[src/rtl/regfile_mp.sv]
// Multi-port register file for the RISC-16 datapath: two write ports
// (A = ALU/PC, B = memory), NUM_RD combinational read ports with optional
// same-cycle bypass, and a per-register load-pending scoreboard.

// One read port: selects the addressed register and applies write bypass.
module regfile_mp_rdport #(
  parameter int DATA_W   = 16,
  parameter int NUM_REGS = 8,
  parameter int ADDR_W   = 3,
  parameter int BYPASS   = 1
) (
  input  logic [ADDR_W-1:0]               addr,
  input  logic [NUM_REGS-1:0][DATA_W-1:0] regs,
  input  logic [NUM_REGS-1:0]             busy,
  input  logic [NUM_REGS-1:0]             a_hit,
  input  logic [NUM_REGS-1:0]             b_hit,
  input  logic [DATA_W-1:0]               wa_data,
  input  logic [DATA_W-1:0]               wb_data,
  output logic [DATA_W-1:0]               data,
  output logic                            busy_o
);
  // Out-of-range addresses match no register and fall through to zero.
  // Port B beats port A in the bypass, mirroring the collision rule.
  always_comb begin
    data   = '0;
    busy_o = 1'b0;
    for (int r = 0; r < NUM_REGS; r++) begin
      if (addr == ADDR_W'(r)) begin
        if (BYPASS != 0 && b_hit[r])      data = wb_data;
        else if (BYPASS != 0 && a_hit[r]) data = wa_data;
        else                              data = regs[r];
        busy_o = busy[r] & ~((BYPASS != 0) & b_hit[r]);
      end
    end
  end
endmodule

module regfile_mp #(
  parameter int DATA_W   = 16,
  parameter int NUM_REGS = 8,
  parameter int ADDR_W   = 3,
  parameter int NUM_RD   = 2,
  parameter int ZERO_REG = 1,
  parameter int BYPASS   = 1
) (
  input  logic                     clk,
  input  logic                     rst_n,
  input  logic [NUM_RD*ADDR_W-1:0] rd_addr,
  output logic [NUM_RD*DATA_W-1:0] rd_data,
  output logic [NUM_RD-1:0]        rd_busy,
  input  logic                     we_a,
  input  logic [ADDR_W-1:0]        wa_addr,
  input  logic [DATA_W-1:0]        wa_data,
  input  logic                     we_b,
  input  logic [ADDR_W-1:0]        wb_addr,
  input  logic [DATA_W-1:0]        wb_data,
  input  logic                     rsv_valid,
  input  logic [ADDR_W-1:0]        rsv_addr,
  output logic [NUM_REGS-1:0]      busy,
  output logic                     wr_conflict
);
  logic [NUM_REGS-1:0][DATA_W-1:0] regs;
  logic [NUM_REGS-1:0]             busy_q;
  logic [NUM_REGS-1:0]             a_hit, b_hit, rsv_hit;
  logic                            conflict_q;

  // One-hot decode of each write/reserve port; r0 is excluded when hardwired
  // and out-of-range addresses decode to nothing.
  always_comb begin
    a_hit   = '0;
    b_hit   = '0;
    rsv_hit = '0;
    for (int r = 0; r < NUM_REGS; r++) begin
      if (ZERO_REG == 0 || r != 0) begin
        a_hit[r]   = we_a      && (wa_addr  == ADDR_W'(r));
        b_hit[r]   = we_b      && (wb_addr  == ADDR_W'(r));
        rsv_hit[r] = rsv_valid && (rsv_addr == ADDR_W'(r));
      end
    end
  end

  // Register storage; port B wins when both ports hit the same register.
  always_ff @(posedge clk or negedge rst_n) begin
    if (!rst_n) begin
      regs <= '0;
    end else begin
      for (int r = 0; r < NUM_REGS; r++) begin
        if (b_hit[r])      regs[r] <= wb_data;
        else if (a_hit[r]) regs[r] <= wa_data;
      end
    end
  end

  // Scoreboard: a new reservation beats a same-cycle load return.
  always_ff @(posedge clk or negedge rst_n) begin
    if (!rst_n) begin
      busy_q <= '0;
    end else begin
      for (int r = 0; r < NUM_REGS; r++) begin
        if (rsv_hit[r])    busy_q[r] <= 1'b1;
        else if (b_hit[r]) busy_q[r] <= 1'b0;
      end
    end
  end

  // Collision flag, registered so it pulses the cycle after the edge.
  always_ff @(posedge clk or negedge rst_n) begin
    if (!rst_n) conflict_q <= 1'b0;
    else        conflict_q <= |(a_hit & b_hit);
  end

  assign busy        = busy_q;
  assign wr_conflict = conflict_q;

  for (genvar i = 0; i < NUM_RD; i++) begin : g_rd
    regfile_mp_rdport #(
      .DATA_W(DATA_W), .NUM_REGS(NUM_REGS), .ADDR_W(ADDR_W), .BYPASS(BYPASS)
    ) u_rd (
      .addr   (rd_addr[i*ADDR_W +: ADDR_W]),
      .regs   (regs),
      .busy   (busy_q),
      .a_hit  (a_hit),
      .b_hit  (b_hit),
      .wa_data(wa_data),
      .wb_data(wb_data),
      .data   (rd_data[i*DATA_W +: DATA_W]),
      .busy_o (rd_busy[i])
    );
  end
endmodule

[config.mk]
export PLATFORM = asap7
export DESIGN_NAME = regfile_mp
export DESIGN_NICKNAME = d
export VERILOG_FILES = /design/src/rtl/regfile_mp.sv
export SDC_FILE = /design/constraint.sdc
export NUM_CORES = 1
export LEC_CHECK = 0
export BUFFER_PORTS_ARGS = -buffer_cell BUFx4_ASAP7_75t_R
export CAP_MARGIN = 30
export CORE_MARGIN = 3
export CORE_UTILIZATION = 55
export CORNER = TC
export DETAILED_ROUTE_END_ITERATION = 7
export GPL_ROUTABILITY_DRIVEN = 0
export GPL_TIMING_DRIVEN = 0
export PLACE_DENSITY = 0.77
export SLEW_MARGIN = 20
export SYNTH_ARGS = -nofsm -noshare
export SYNTH_HDL_FRONTEND = slang
export SYNTH_SLANG_ARGS = --single-unit
[constraint.sdc]
# times in ps, capacitances in fF
create_clock -name clk -period 285 [get_ports clk]
set_input_delay 0 -clock clk [delete_from_list [all_inputs] [get_ports clk]]
set_output_delay 0 -clock clk [all_outputs]
set_load 1 [all_outputs]
[asap7_excerpts/config.mk]
# Excerpt of asap7/config.mk
# The design's config.mk overrides what is set with ?=.
export DONT_USE_CELLS          = *x1p*_ASAP7* *xp*_ASAP7*
export DONT_USE_CELLS          += SDF* ICG*
export PLACE_DENSITY ?= 0.60
export MIN_ROUTING_LAYER       ?= M2
export MIN_CLK_ROUTING_LAYER   ?= M4
export MAX_ROUTING_LAYER       ?= M7
[asap7_excerpts/tech.lef]
# Excerpt of asap7/lef/asap7_tech_1x_201209.lef
LAYER M2
  TYPE ROUTING ;
  DIRECTION HORIZONTAL ;
  WIDTH 0.018 ;
  PITCH 0.045 0.036 ;
END M2
LAYER M3
  TYPE ROUTING ;
  DIRECTION VERTICAL ;
  PITCH 0.036 ;
  WIDTH 0.018 ;
END M3
LAYER M4
  TYPE ROUTING ;
  DIRECTION HORIZONTAL ;
  PITCH 0.048 ;
  WIDTH 0.024 ;
END M4
LAYER M5
  TYPE ROUTING ;
  DIRECTION VERTICAL ;
  PITCH 0.048 ;
  WIDTH 0.024 ;
END M5
LAYER M6
  TYPE ROUTING ;
  DIRECTION HORIZONTAL ;
  PITCH 0.064 ;
  WIDTH 0.032 ;
END M6
LAYER M7
  TYPE ROUTING ;
  DIRECTION VERTICAL ;
  PITCH 0.064 ;
  WIDTH 0.032 ;
  TYPE ROUTING ;
  DIRECTION VERTICAL ;
END M7
# Excerpt of asap7/lef/asap7sc7p5t_28_R_1x_220121a.lef
SITE asap7sc7p5t
  CLASS CORE ;
  SIZE 0.054 BY 0.270 ;
END asap7sc7p5t
[asap7_excerpts/setRC.tcl]
# Excerpt of asap7/setRC.tcl
# kohm/um and fF/um, for estimates until the routed wires are extracted.
set_layer_rc -layer M2 -resistance 4.62311E-02 -capacitance 1.84542E-01
set_layer_rc -layer M3 -resistance 3.63251E-02 -capacitance 1.53955E-01
set_layer_rc -layer M4 -resistance 2.03083E-02 -capacitance 1.89434E-01
set_layer_rc -layer M5 -resistance 1.93005E-02 -capacitance 1.71593E-01
set_layer_rc -layer M6 -resistance 1.18619E-02 -capacitance 1.76146E-01
set_layer_rc -layer M7 -resistance 1.25311E-02 -capacitance 1.47030E-01
set_wire_rc -signal -resistance 3.23151E-02 -capacitance 1.73323E-01
set_wire_rc -clock -resistance 5.13971E-02 -capacitance 1.44549E-01
[asap7_excerpts/cells.lib]
/* Excerpt of the cell library that the flow read, with its values unchanged. It holds, for a
   selection of cell families, the type with the most instances after synthesis (run 1). It also
   covers part of the worst setup path after synthesis (run 1). Delay tables are given for some arcs
   of that path. Units and nominal conditions, the same in each file, are given once. Other cells,
   attributes and tables are omitted. */
/* asap7/lib/NLDM/asap7sc7p5t_INVBUF_RVT_TT_nldm_220122.lib.gz */
library (asap7sc7p5t_INVBUF_RVT_TT_nldm_211120) {
  delay_model : table_lookup;
  capacitive_load_unit (1,ff);
  leakage_power_unit : "1pW";
  time_unit : "1ps";
  voltage_unit : "1V";
  nom_temperature : 25;
  nom_voltage : 0.7;
  operating_conditions (PVT_0P7V_25C) {
    process : 1;
    temperature : 25;
    voltage : 0.7;
  }
  cell (INVx1_ASAP7_75t_R) {
    area : 0.04374;
    leakage_power () {
      value : 51.1588;
    }
    pin (Y) {
      direction : output;
      function : "!A";
    }
    pin (A) {
      direction : input;
      capacitance : 0.619928;
    }
  }
}
/* asap7/lib/NLDM/asap7sc7p5t_OA_RVT_TT_nldm_211120.lib.gz */
library (asap7sc7p5t_OA_RVT_TT_nldm_211120) {
  cell (OA211x2_ASAP7_75t_R) {
    area : 0.11664;
    leakage_power () {
      value : 158.446;
    }
    pin (Y) {
      direction : output;
      function : "(A1 * B * C) + (A2 * B * C)";
    }
    pin (A1) {
      direction : input;
      capacitance : 0.488092;
    }
    pin (A2) {
      direction : input;
      capacitance : 0.516908;
    }
    pin (B) {
      direction : input;
      capacitance : 0.393812;
    }
    pin (C) {
      direction : input;
      capacitance : 0.404454;
    }
  }
}
/* asap7/lib/NLDM/asap7sc7p5t_SEQ_RVT_TT_nldm_220123.lib */
library (asap7sc7p5t_SEQ_RVT_TT_nldm_220123) {
  cell (DFFASRHQNx1_ASAP7_75t_R) {
    area : 0.37908;
    leakage_power () {
      value : 288.555;
    }
    pin (QN) {
      direction : output;
      function : "IQN";
    }
    pin (CLK) {
      direction : input;
      capacitance : 0.462899;
    }
    pin (D) {
      direction : input;
      capacitance : 0.561679;
    }
    pin (RESETN) {
      direction : input;
      capacitance : 0.73979;
    }
    pin (SETN) {
      direction : input;
      capacitance : 1.07945;
    }
    ff (IQN,IQNN) {
      clear : "!SETN";
      clocked_on : "CLK";
      next_state : "!D";
      preset : "!RESETN";
    }
  }
}
/* asap7/lib/NLDM/asap7sc7p5t_SIMPLE_RVT_TT_nldm_211120.lib.gz */
library (asap7sc7p5t_SIMPLE_RVT_TT_nldm_211120) {
  lu_table_template (delay_template_7x7_x1) {
    variable_1 : input_net_transition;
    variable_2 : total_output_net_capacitance;
  }
  cell (NAND2x2_ASAP7_75t_R) {
    area : 0.1458;
    pin (Y) {
      direction : output;
      function : "(!A) + (!B)";
      timing () {
        related_pin : "B";
        timing_sense : negative_unate;
        timing_type : combinational;
        cell_fall (delay_template_7x7_x1) {
          index_1 ("5, 10, 20, 40, 80, 160, 320");
          index_2 ("1.44, 2.88, 5.76, 11.52, 23.04, 46.08, 92.16");
          values ( \
            "6.6907, 8.81824, 12.998, 21.2762, 37.8452, 70.8431, 136.907", \
            "8.28015, 10.4692, 14.6821, 22.9604, 39.4887, 72.4821, 138.552", \
            "10.3667, 13.2746, 17.8812, 26.0806, 42.7069, 75.7396, 141.691", \
            "13.0418, 17.0663, 23.338, 32.9277, 49.4609, 82.2981, 148.243", \
            "16.1875, 21.5632, 30.1308, 43.3229, 62.8955, 95.7651, 161.889", \
            "19.5109, 26.8865, 38.7054, 56.6255, 83.0097, 122.877, 189.065", \
            "21.7025, 32.0302, 47.9906, 72.6383, 109.152, 162.403, 242.43" \
          );
        }
      }
    }
    pin (A) {
      direction : input;
      capacitance : 1.92205;
    }
    pin (B) {
      direction : input;
      capacitance : 2.03952;
    }
  }
  cell (OR4x1_ASAP7_75t_R) {
    area : 0.10206;
    pin (Y) {
      direction : output;
      function : "(A) + (B) + (C) + (D)";
      timing () {
        related_pin : "A";
        timing_sense : positive_unate;
        timing_type : combinational;
        cell_fall (delay_template_7x7_x1) {
          index_1 ("5, 10, 20, 40, 80, 160, 320");
          index_2 ("0.72, 1.44, 2.88, 5.76, 11.52, 23.04, 46.08");
          values ( \
            "31.7586, 35.8419, 42.4204, 53.4668, 73.1916, 110.874, 185.607", \
            "32.5444, 36.6141, 43.2247, 54.2586, 73.9771, 111.687, 186.401", \
            "34.8746, 38.9533, 45.5377, 56.5837, 76.3293, 114.017, 188.751", \
            "40.6072, 44.657, 51.1899, 62.2446, 81.9758, 119.677, 194.4", \
            "49.3428, 53.5045, 60.4767, 71.8602, 91.7959, 129.553, 204.302", \
            "62.3564, 66.7744, 73.6248, 84.9738, 105.066, 143.264, 217.928", \
            "81.5583, 86.2878, 93.4991, 105.023, 125.225, 163.369, 238.772" \
          );
        }
      }
    }
    pin (A) {
      direction : input;
      capacitance : 0.596175;
    }
    pin (B) {
      direction : input;
      capacitance : 0.551855;
    }
    pin (C) {
      direction : input;
      capacitance : 0.547777;
    }
    pin (D) {
      direction : input;
      capacitance : 0.567232;
    }
  }
}
# After elaboration in Yosys (flattened, before gate mapping)
# Cells that the tools add are included.
# Widths: inputs -> output; s select.
[op_classes] multipliers=0 shifts=0 addsub=0 div_mod_pow=0 n_eq_ne=35 n_bitwise=15 n_reduce_logical=29 muxes=56 n_lt_le_gt_ge=0
[op_table] operator="$mux 16" count=28
[op_table] operator="$eq 3x3->1 const B" count=20
[op_table] operator="$eq 3x2->1 const B" count=10
[op_table] operator="$mux 1" count=28
[op_table] operator="$logic_and 1x1->1" count=21
[op_table] operator="$eq 3x1->1 const B" count=5
[op_table] operator="$reduce_bool 2->1" count=7
[op_table] operator="$and 8x8->8" count=1
[op_table] operator="$reduce_or 8->1" count=1
[op_table] operator="$and 1x1->1" count=7
[op_table] operator="$not 1->1" count=7
[totals] out_inout_bits=43 mem_count=0 mem_bits_ro=0 latch_bits=0 in_bits=52 ram_bits=0 elab_cells=150 reg_bits=120

# Longest topological paths before layout
# Gate-level depths: netlist (run 1).
[depth] depth_word=11 ltp_mapped=10 depth_no_buf=6

# Modules after synthesis
# From an unflattened synthesis (run 1), not the netlist that was laid out.
[hier_totals] hier_cells=2072 hier_area_um2=221.660
[modules_own_cells] module="regfile_mp" instances=1 area_each_um2=99.450 seq_area_each_um2=45.490 cells_per_inst=718
[modules_own_cells] module="regfile_mp_rdport (g_rd[0].u_rd)" instances=1 area_each_um2=61.586 seq_area_each_um2=0.000 cells_per_inst=687
[modules_own_cells] module="regfile_mp_rdport (g_rd[1].u_rd)" instances=1 area_each_um2=60.624 seq_area_each_um2=0.000 cells_per_inst=667

# Worst setup path before layout (run 1)
# No wires, ideal clock.
[synth_timing] path_kind="input to output" from="input port wb_addr[2]" to="output port rd_data[30]" arrival_ps=244.7 path_stages=8 n_path_buf=2 slack_ps=40.3 required_ps=285.0 cell_sequence="BUFx6f > NAND2x2 > OR3x1 > BUFx2 > OA211x2 > OR3x1 > OA211x2 > OR4x1"
[synth_via] elab_chain_len=10 elab_cells_between_ends=28 cone_classes="eq/ne: 7; mux: 14; reduce/logical: 7"
[synth_lines] item="from (decl)" line_no="55" rtl="input logic [ADDR_W-1:0] wb_addr,"
[synth_lines] item="$eq 3x1->1" line_no="76" rtl="b_hit[r] = we_b && (wb_addr == ADDR_W'(r));"
[synth_lines] item="$logic_and 1x1->1" line_no="76"
[synth_lines] item="$mux 16" line_no="29" rtl="if (BYPASS != 0 && b_hit[r]) data = wb_data;"
[synth_lines] item="$mux 16 (6 in series)" line_no="28" rtl="if (addr == ADDR_W'(r)) begin"
[synth_lines] item="$mux 16 *" line_no="28"
[synth_lines] item="to (decl)" line_no="49" rtl="output logic [NUM_RD*DATA_W-1:0] rd_data,"
# Mark *: on every way between the ends. The rest lies on a longest branch, timed or not.

# Worst setup path in the final report (run 1)
[layout_timing] from="register regs[104] (netlist name)" to="output port rd_data[8]"
[layout_via] elab_chain_len=4
[layout_lines] item="from (decl)" line_no="62" rtl="logic [NUM_REGS-1:0][DATA_W-1:0] regs;"
[layout_lines] item="from (signal, indexed assignment)" line_no="88" rtl="if (b_hit[r]) regs[r] <= wb_data;"
[layout_lines] item="from (signal, indexed assignment)" line_no="89" rtl="else if (a_hit[r]) regs[r] <= wa_data;"
[layout_lines] item="$mux 16" line_no="30" rtl="else if (BYPASS != 0 && a_hit[r]) data = wa_data;"
[layout_lines] item="$mux 16" line_no="29"
[layout_lines] item="$mux 16 (2 in series)" line_no="28"
# Every way passes these cells.

# Cells and area after synthesis (run 1), for the excerpt's cell types
[synth_cells_by_type] cell="INVx1" count=134 area_um2=5.861
[synth_cells_by_type] cell="OA211x2" count=121 area_um2=14.113
[synth_cells_by_type] cell="DFFASRHQNx1" count=120 area_um2=45.490
[synth_cells_by_type] cell="OR4x1" count=69 area_um2=7.042
[synth_cells_by_type] cell="NAND2x2" count=3 area_um2=0.437
[synth_cells_by_type] cell="other types (33)" count=505 area_um2=52.094
[synth_cells_by_type] cell="total" count=952 area_um2=125.038

# Worst setup path after synthesis (run 1), arc by arc
# No wires, ideal clock.
[synth_path_start] path_kind="input to output" input_arrival_ps=0.0
[synth_arcs] cell="BUFx6f" pins="A->Y" edges="rise->rise" in_slew_ps=0.0 fanout=9 output_load_fF=6.58 cell_delay_ps=16.0 out_arrival_ps=16.0
[synth_arcs] cell="NAND2x2" pins="B->Y" edges="rise->fall" in_slew_ps=13.9 fanout=5 output_load_fF=2.73 cell_delay_ps=11.3 out_arrival_ps=27.3
[synth_arcs] cell="OR3x1" pins="C->Y" edges="fall->fall" in_slew_ps=13.5 fanout=10 output_load_fF=4.10 cell_delay_ps=43.7 out_arrival_ps=71.0
[synth_arcs] cell="BUFx2" pins="A->Y" edges="fall->fall" in_slew_ps=33.9 fanout=10 output_load_fF=4.28 cell_delay_ps=33.9 out_arrival_ps=104.9
[synth_arcs] cell="OA211x2" pins="C->Y" edges="fall->fall" in_slew_ps=19.4 fanout=2 output_load_fF=1.06 cell_delay_ps=40.8 out_arrival_ps=145.8
[synth_arcs] cell="OR3x1" pins="B->Y" edges="fall->fall" in_slew_ps=14.3 fanout=1 output_load_fF=0.40 cell_delay_ps=28.0 out_arrival_ps=173.7
[synth_arcs] cell="OA211x2" pins="C->Y" edges="fall->fall" in_slew_ps=9.9 fanout=1 output_load_fF=0.59 cell_delay_ps=36.2 out_arrival_ps=210.0
[synth_arcs] cell="OR4x1" pins="A->Y" edges="fall->fall" in_slew_ps=12.7 fanout=1 output_load_fF=1.00 cell_delay_ps=34.8 out_arrival_ps=244.7
[synth_capture] arrival_ps=244.7 required_ps=285.0 slack_ps=40.3

==> out/metrics.cfg, run 1 <==
[pwr]
p_int_uw = 1300
switching_share_pct = 33.4
power_frac_comb_pct = 40.0
p_sw_uw = 655
p_seq_share_pct = 31.3
power.leakage_uw = 0.122
p_per_area_nw_per_um2 = 12200
vdd_drop_max_mv = 4.98
clkPwrFrac_pct = 28.7

[setup_path]
r2r-start = regs[49]$_DFF_PN0_
cp.arrival_ps = 325
startpoint_type = flop
crit_fanout = 3
worst-setup-path-type = reg2out
cp.required_ps = 285
r2r_end = regs[49]$_DFF_PN0_
ff2ff_path_depth = 5
end_kind = output pin
regToRegSetupSlack_ps = 116

[cells_and_area]
final_nets = 1387
final_layout_size_suffix_gt1_share_pct = 45.8
multiInputGateArea_um2 = 64.6
stdcell_area_um2 = 161
fillCellCount = 1156
antenna_cells = 0
seqCellArea_um2 = 45.5
area_delta_synth_final_pct = 28.7

[detailed_routing]
drc = 0
final_antenna_net_count = 0
dr.pass1.iters = 4
routed_via_density = 9.13
dr_total_vias = 13300
wl_m4_mm = 1.25
wl_m2_mm = 1.24
drt_iter0_drc = 594
wl_mm = 5.18
dr_wl_m3_mm = 2.24
wl_per_cell_um = 3.56

[cts]
cts-root-buf = BUFx4
cts_sinks = 120
path_clk_slew_ps = 18
clk_latency_ps = 89
numCtsBuffers = 17
htree_levels = 4
clock_path_buffers = 2
cts_tree = built

[timing]
rsz0062_at_grt = true
hold_viol = 0
whs_ps = 1.85
setup_ws_ps = -40.5
worstMarginPinSlew_ps = 203
finalMaxSlewViolations = 0
clock.fmax_mhz = 3070
fin_crit_sh_pct = 114
skew_ps = 0
setup_violations = 33
slew-limit-headroom_pct = 36.5
fin_setup_tns_ps = -819
finalCriticalPeriod_ps = 325

[synthesis]
yosysSeqAreaShare_pct = 36.4
synthesis.area_um2 = 125
ys_warn_count = 1
yosysUniqueCellTypes = 38
synthFlopType = DFFASRHQNx1
async_flop_share_pct = 100
yosys.area.top_type = DFFASRHQNx1
synth_area_leaders = DFFASRHQNx1, OA211x2, AO21x1, OR4x1, INVx1
synth.top_cell.area_share_pct = 36.4
ys_ff_latch = 120
avgSynthCellArea_um2 = 0.131
syn_inst = 952

[worst_hold_path]
whs_path_depth = 5
hp-start = rsv_addr[2]
hold_end = busy[4]$_DFFE_PN0P_
hold_class = in2reg

[run]
cap_violations = 0

[run_status]
violations = negative setup slack
outcome = complete, but fails checks

[floorplan]
die_w_um = 21.1
io_pins = 95
rows = 54
die_h_um = 21.1
die_area_um2 = 444
start_util_pct = 57.1
fp.coreArea_um2 = 219

[place]
dp_hpwl_mm = 3.36
placed_cell_area_um2 = 143
portBuffers = 86

[grt]
grt_pass1_wl_mm = 7.13
grt_usage_pct = 13.6
grt_pass1_vias = 11300
grt_overflow_total = 0
grt_start_max_net_pins = 48

-- layer usage --
| layer | vias to the layer above | GRT usage (%) | part of all wire [%] |
|---|---|---|---|
| M2 | 6557 | 26.2 | 24 |
| M5 | 24 | 6.62 | 8.4 |
| M3 | 2048 | 25.2 | 43 |
| M4 | 406 | 9.17 | 24 |
| M1 | 4259 | - | - |
| M6 | 0 | 0 | 0.39 |
| M7 | - | 0 | 0 |
-- state kept, by name (all words and copies together), names as in the netlist --
| register | count |
|---|---|
| busy | 7 |
| wr_conflict | 1 |
| regs | 112 |
-- critical path: stages, from the launching register on --
cell and delay (ps):
DFFASRHQNx1 55, INVx1 9, OA31x2 27, OA31x2 28, AO22x1 27, AO221x1 31, AO221x1 37, BUFx4f 22
-- worst max path at each step --
stage	start	to	cells after the start
floorplan	wb_addr[2]	rd_data[30]	8
global placement	wa_addr[1]	rd_data[30]	9
detailed placement	wa_addr[1]	rd_data[30]	9
CTS	regs[104]$_DFF_PN0_	rd_data[8]	7
global route	regs[104]$_DFF_PN0_	rd_data[8]	7
finish	regs[104]$_DFF_PN0_	rd_data[8]	7
-- kinds of logic after synthesis --
kind of cell           share of synthesized area, %
AO/OA/AOI/OAI                                  32.1
AND/OR/NAND/NOR                                19.4
buffers and inverters                          12.0
other                                        0.0700
flip-flops                                     36.4
-- power by group through the flow --
stage               sequential [uW]  combinational [uW]  clock [uW]
floorplan                       619                 494           0
global route                    618                 803         572
finish                          613                 783         561
detailed placement              622                 680           0
CTS                             613                 762         555
global placement                621                 673           0
-- layout by cell type (no fill, tap or decap), types with 12 or more instances in the layout --
cell	synthesis	routed
AND4x1	12	12
AND2x2	40	40
TIEHIx1	1	120
AO222x2	14	14
AO21x2	13	16
BUFx10	0	17
BUFx4f	2	37
AO21x1	100	97
AO22x1	35	35
BUFx2	68	207
BUFx4	0	53
OR4x1	69	69
BUFx6f	16	18
OR3x1	54	51
OR5x1	32	32
BUFx3	12	27
AND3x1	19	17
DFFASRHQNx1	120	120
AO32x1	38	38
INVx1	134	132
OA211x2	121	121
OR2x2	14	14
-- per-stage QoR --
step / cells / total power (uW) / setup WS [ps] / utilization (%)
floorplan: 1071 / 1110 / 40.3 / -
global placement: 1265 / 1290 / -35.6 / 65.0
detailed placement: 1267 / 1300 / -37.2 / 65.3
CTS: 1450 / 1930 / -37.0 / 73.2
global route: 1456 / 1990 / -47.3 / 73.5
finish: 1456 / 1960 / -40.5 / 73.5
-- cell usage after synthesis, types with 2 or more instances --
| cell | n |
|---|---|
| AO22x1 | 35 |
| INVx1 | 134 |
| AO31x2 | 7 |
| AO32x1 | 38 |
| AND3x1 | 19 |
| AO222x2 | 14 |
| AO21x1 | 100 |
| OR5x1 | 32 |
| AO221x1 | 2 |
| INVx2 | 2 |
| BUFx3 | 12 |
| OA31x2 | 2 |
| AND2x2 | 40 |
| INVx3 | 2 |
| BUFx4f | 2 |
| OR2x2 | 14 |
| NAND2x1 | 2 |
| OR3x1 | 54 |
| BUFx6f | 16 |
| OA211x2 | 121 |
| AO21x2 | 13 |
| AND4x1 | 12 |
| NAND2x2 | 3 |
| OA221x2 | 7 |
| OR4x2 | 2 |
| DFFASRHQNx1 | 120 |
| BUFx2 | 68 |
| OR4x1 | 69 |
-- layout make-up --
class                           instances  share of cell area (%)
Buffer                                 90                    5.16
Clock buffer                           19                    2.33
Clock inverter                         13                    1.11
Inverter                              138                    3.82
Multi-Input combinational cell        593                    40.1
Sequential cell                       120                    28.3
Tap cell                              108                    1.96
Tie cell                              121                    3.29
Timing Repair Buffer                  254                    13.9
-- what timing repair did --
item / 4_1_cts / 5_1_grt
endpoints found under the setup margin: 34 / 34
setup buffers: 11 / 4
pin swaps: 40 / 15
resized for setup: 45 / 10
hold buffers: 149 / 2
hold endpoints to repair: 240 / 2
Power figures use the tool's default switching activity.
==> inputs of run 2 (changes only) <==
GPL_TIMING_DRIVEN = not set   (was 0)
==> run 2 against run 1 <==
The run still ends with negative setup slack unresolved. First-iteration DRC count is 19% lower. Wire length is 10% lower. Setup slack better by 6.5 ps. Total power barely moved. Flip-flop and latch count did not move. Critical path type unchanged. Largest power group unchanged.
==> out/metrics.cfg, run 2 (synthesized netlist as in run 1, its figures left out) <==
[cts]
cts-root-buf = BUFx4
path_clk_slew_ps = 16  ; -2 ps
htree_levels = 4  ; unchanged
cts_tree = built
cts_sinks = 120  ; unchanged
numCtsBuffers = 17  ; unchanged
clock_path_buffers = 2  ; unchanged
clk_latency_ps = 86  ; -4 ps

[cells_and_area]
largest_reg_flops = 112  ; unchanged
final_cell_mix = INVx1, BUFx2, OA211x2
seqCellArea_um2 = 45.5  ; unchanged
final_layout_size_suffix_gt1_share_pct = 45.9  ; +0.052 points
stdcell_area_um2 = 162  ; +0.77%
multiInputGateArea_um2 = 64.6  ; about the same
final_nets = 1392  ; +0.36%
fillCellCount = 1098  ; -5.0%
area_delta_synth_final_pct = 29.7
final_common_cell = INVx1
antenna_cells = 0  ; unchanged
regMostFlops = regs

[setup_path]
cp.required_ps = 285  ; about the same
regToRegSetupSlack_ps = 113  ; -3 ps
end_kind = output pin
startpoint_type = flop
crit_fanout = 3  ; unchanged
cp.arrival_ps = 319  ; -7 ps
worst-setup-path-type = reg2out

[detailed_routing]
routed_via_density = 8.98  ; -1.6%
drc = 0  ; unchanged
drt_iter0_drc = 480  ; -19%
dr.pass1.iters = 4  ; unchanged
wl_m2_mm = 1.16  ; -6.2%
dr_wl_m3_mm = 2.03  ; -9.2%
wl_mm = 4.64  ; -10%
final_antenna_net_count = 0  ; unchanged
dr_total_vias = 13100  ; -1.3%
wl_m4_mm = 1.16  ; -7.7%
wl_per_cell_um = 3.18  ; -11%

[timing]
worstMarginPinSlew_ps = 141  ; -62.3 ps
hold_viol = 0  ; unchanged
whs_ps = 4.39  ; +2.54 ps
fin_crit_sh_pct = 112  ; -2.3 points
finalMaxSlewViolations = 0  ; unchanged
setup_violations = 32  ; -3.0%
clock.fmax_mhz = 3140  ; +2.1%
rsz0062_at_grt = true
skew_ps = 0  ; unchanged
finalCriticalPeriod_ps = 319  ; -6.55 ps
setup_ws_ps = -33.9  ; +6.55 ps
slew-limit-headroom_pct = 56.0  ; +19 points

[pwr]
power.leakage_uw = 0.126  ; +3.5%
vdd_drop_max_mv = 4.99  ; +0.12%
p_per_area_nw_per_um2 = 12100  ; -0.74%

[grt]
grt_usage_pct = 12.1  ; -1.4 points
grt_overflow_total = 0  ; unchanged
grt_start_max_net_pins = 53  ; +10%
grt_pass1_wl_mm = 6.60  ; -7.4%
grt_pass1_vias = 11200  ; -0.86%

[place]
placed_cell_area_um2 = 146  ; +2.3%
dp_hpwl_mm = 3.05  ; -9.3%
portBuffers = 93  ; +8.1%

[floorplan]
rows = 54  ; unchanged
start_util_pct = 57.1  ; unchanged
io_pins = 95  ; unchanged
die_w_um = 21.1  ; unchanged
fp.coreArea_um2 = 219  ; unchanged
die_h_um = 21.1  ; unchanged
die_area_um2 = 444  ; unchanged

[run_status]
violations = negative setup slack
outcome = complete, but fails checks

[worst_hold_path]
hold_class = in2reg

[run]
cap_violations = 0  ; unchanged

==> run 2: layer usage <==
metal  global-route usage (%)  part of all wire, %  vias up
M1                          -                    -     4269
M2                       25.6                   25     6621
M3                       22.6                   44     1931
M4                       7.05                   25      286
M5                       4.52                  6.1       13
M6                          0                 0.17        0
M7                          0                    0        -
==> run 2: power by group <==
group	internal, uW	switching (uW)	total, uW
combinational	446	356	802
clock	299	243	542
sequential	581	32.5	614
total	1330	631	1960
==> run 2: path summary, 6_finish.rpt <==
path | startpoint | end | cells past startpoint
setup / recovery | regs[104]$_DFF_PN0_ | rd_data[8] | 7
hold / removal | rsv_addr[1] | busy[6]$_DFFE_PN0P_ | 5
setup reg to reg | regs[61]$_DFF_PN0_ | regs[61]$_DFF_PN0_ | 5
hold reg to reg | regs[120]$_DFF_PN0_ | regs[120]$_DFF_PN0_ | 2
max in group asynchronous | rst_n | regs[66]$_DFF_PN0_ | 7
min in group asynchronous | rst_n | regs[70]$_DFF_PN0_ | 6
==> run 2: worst max-delay path, stage by stage (launching register included) <==
cell	delay, ps
DFFASRHQNx1	56
INVx1	10
OA31x2	27
OA31x2	28
AO22x2	28
AO221x1	31
AO221x1	33
BUFx4f	20
==> run 2: cell type report <==
cell class                 instances  share of cell area, %
inverter                         138                   3.79
clock buffer                      20                   2.37
timing repair buffer             349                   20.0
tie                              121                   3.26
clock inverter                    12                  0.809
sequential                       120                   28.0
multi-input combinational        593                   39.8
tap                              108                   1.94
==> run 2: repair_timing <==
action                                 CTS  global route
gates cloned                             0             0
setup endpoints to repair               33            34
pin swaps                               32            14
hold buffers                           121             0
resized for setup                       35             7
setup buffers                           13             3
endpoints found under the hold margin  238             0
==> run 2: per-stage QoR <==
step	total power [uW]	utilization [%]	worst slack [ps]	instances	TNS [ps]
final	1960	74.1	-33.9	1461	-764
after global routing	2000	74.1	-41.1	1461	-928
after CTS	1930	73.9	-36.1	1458	-670
after detailed placement	1320	66.8	-20.8	1292	-459
after global placement	1320	66.8	-20.7	1292	-436
after floorplan	1110	-	40.3	1071	0
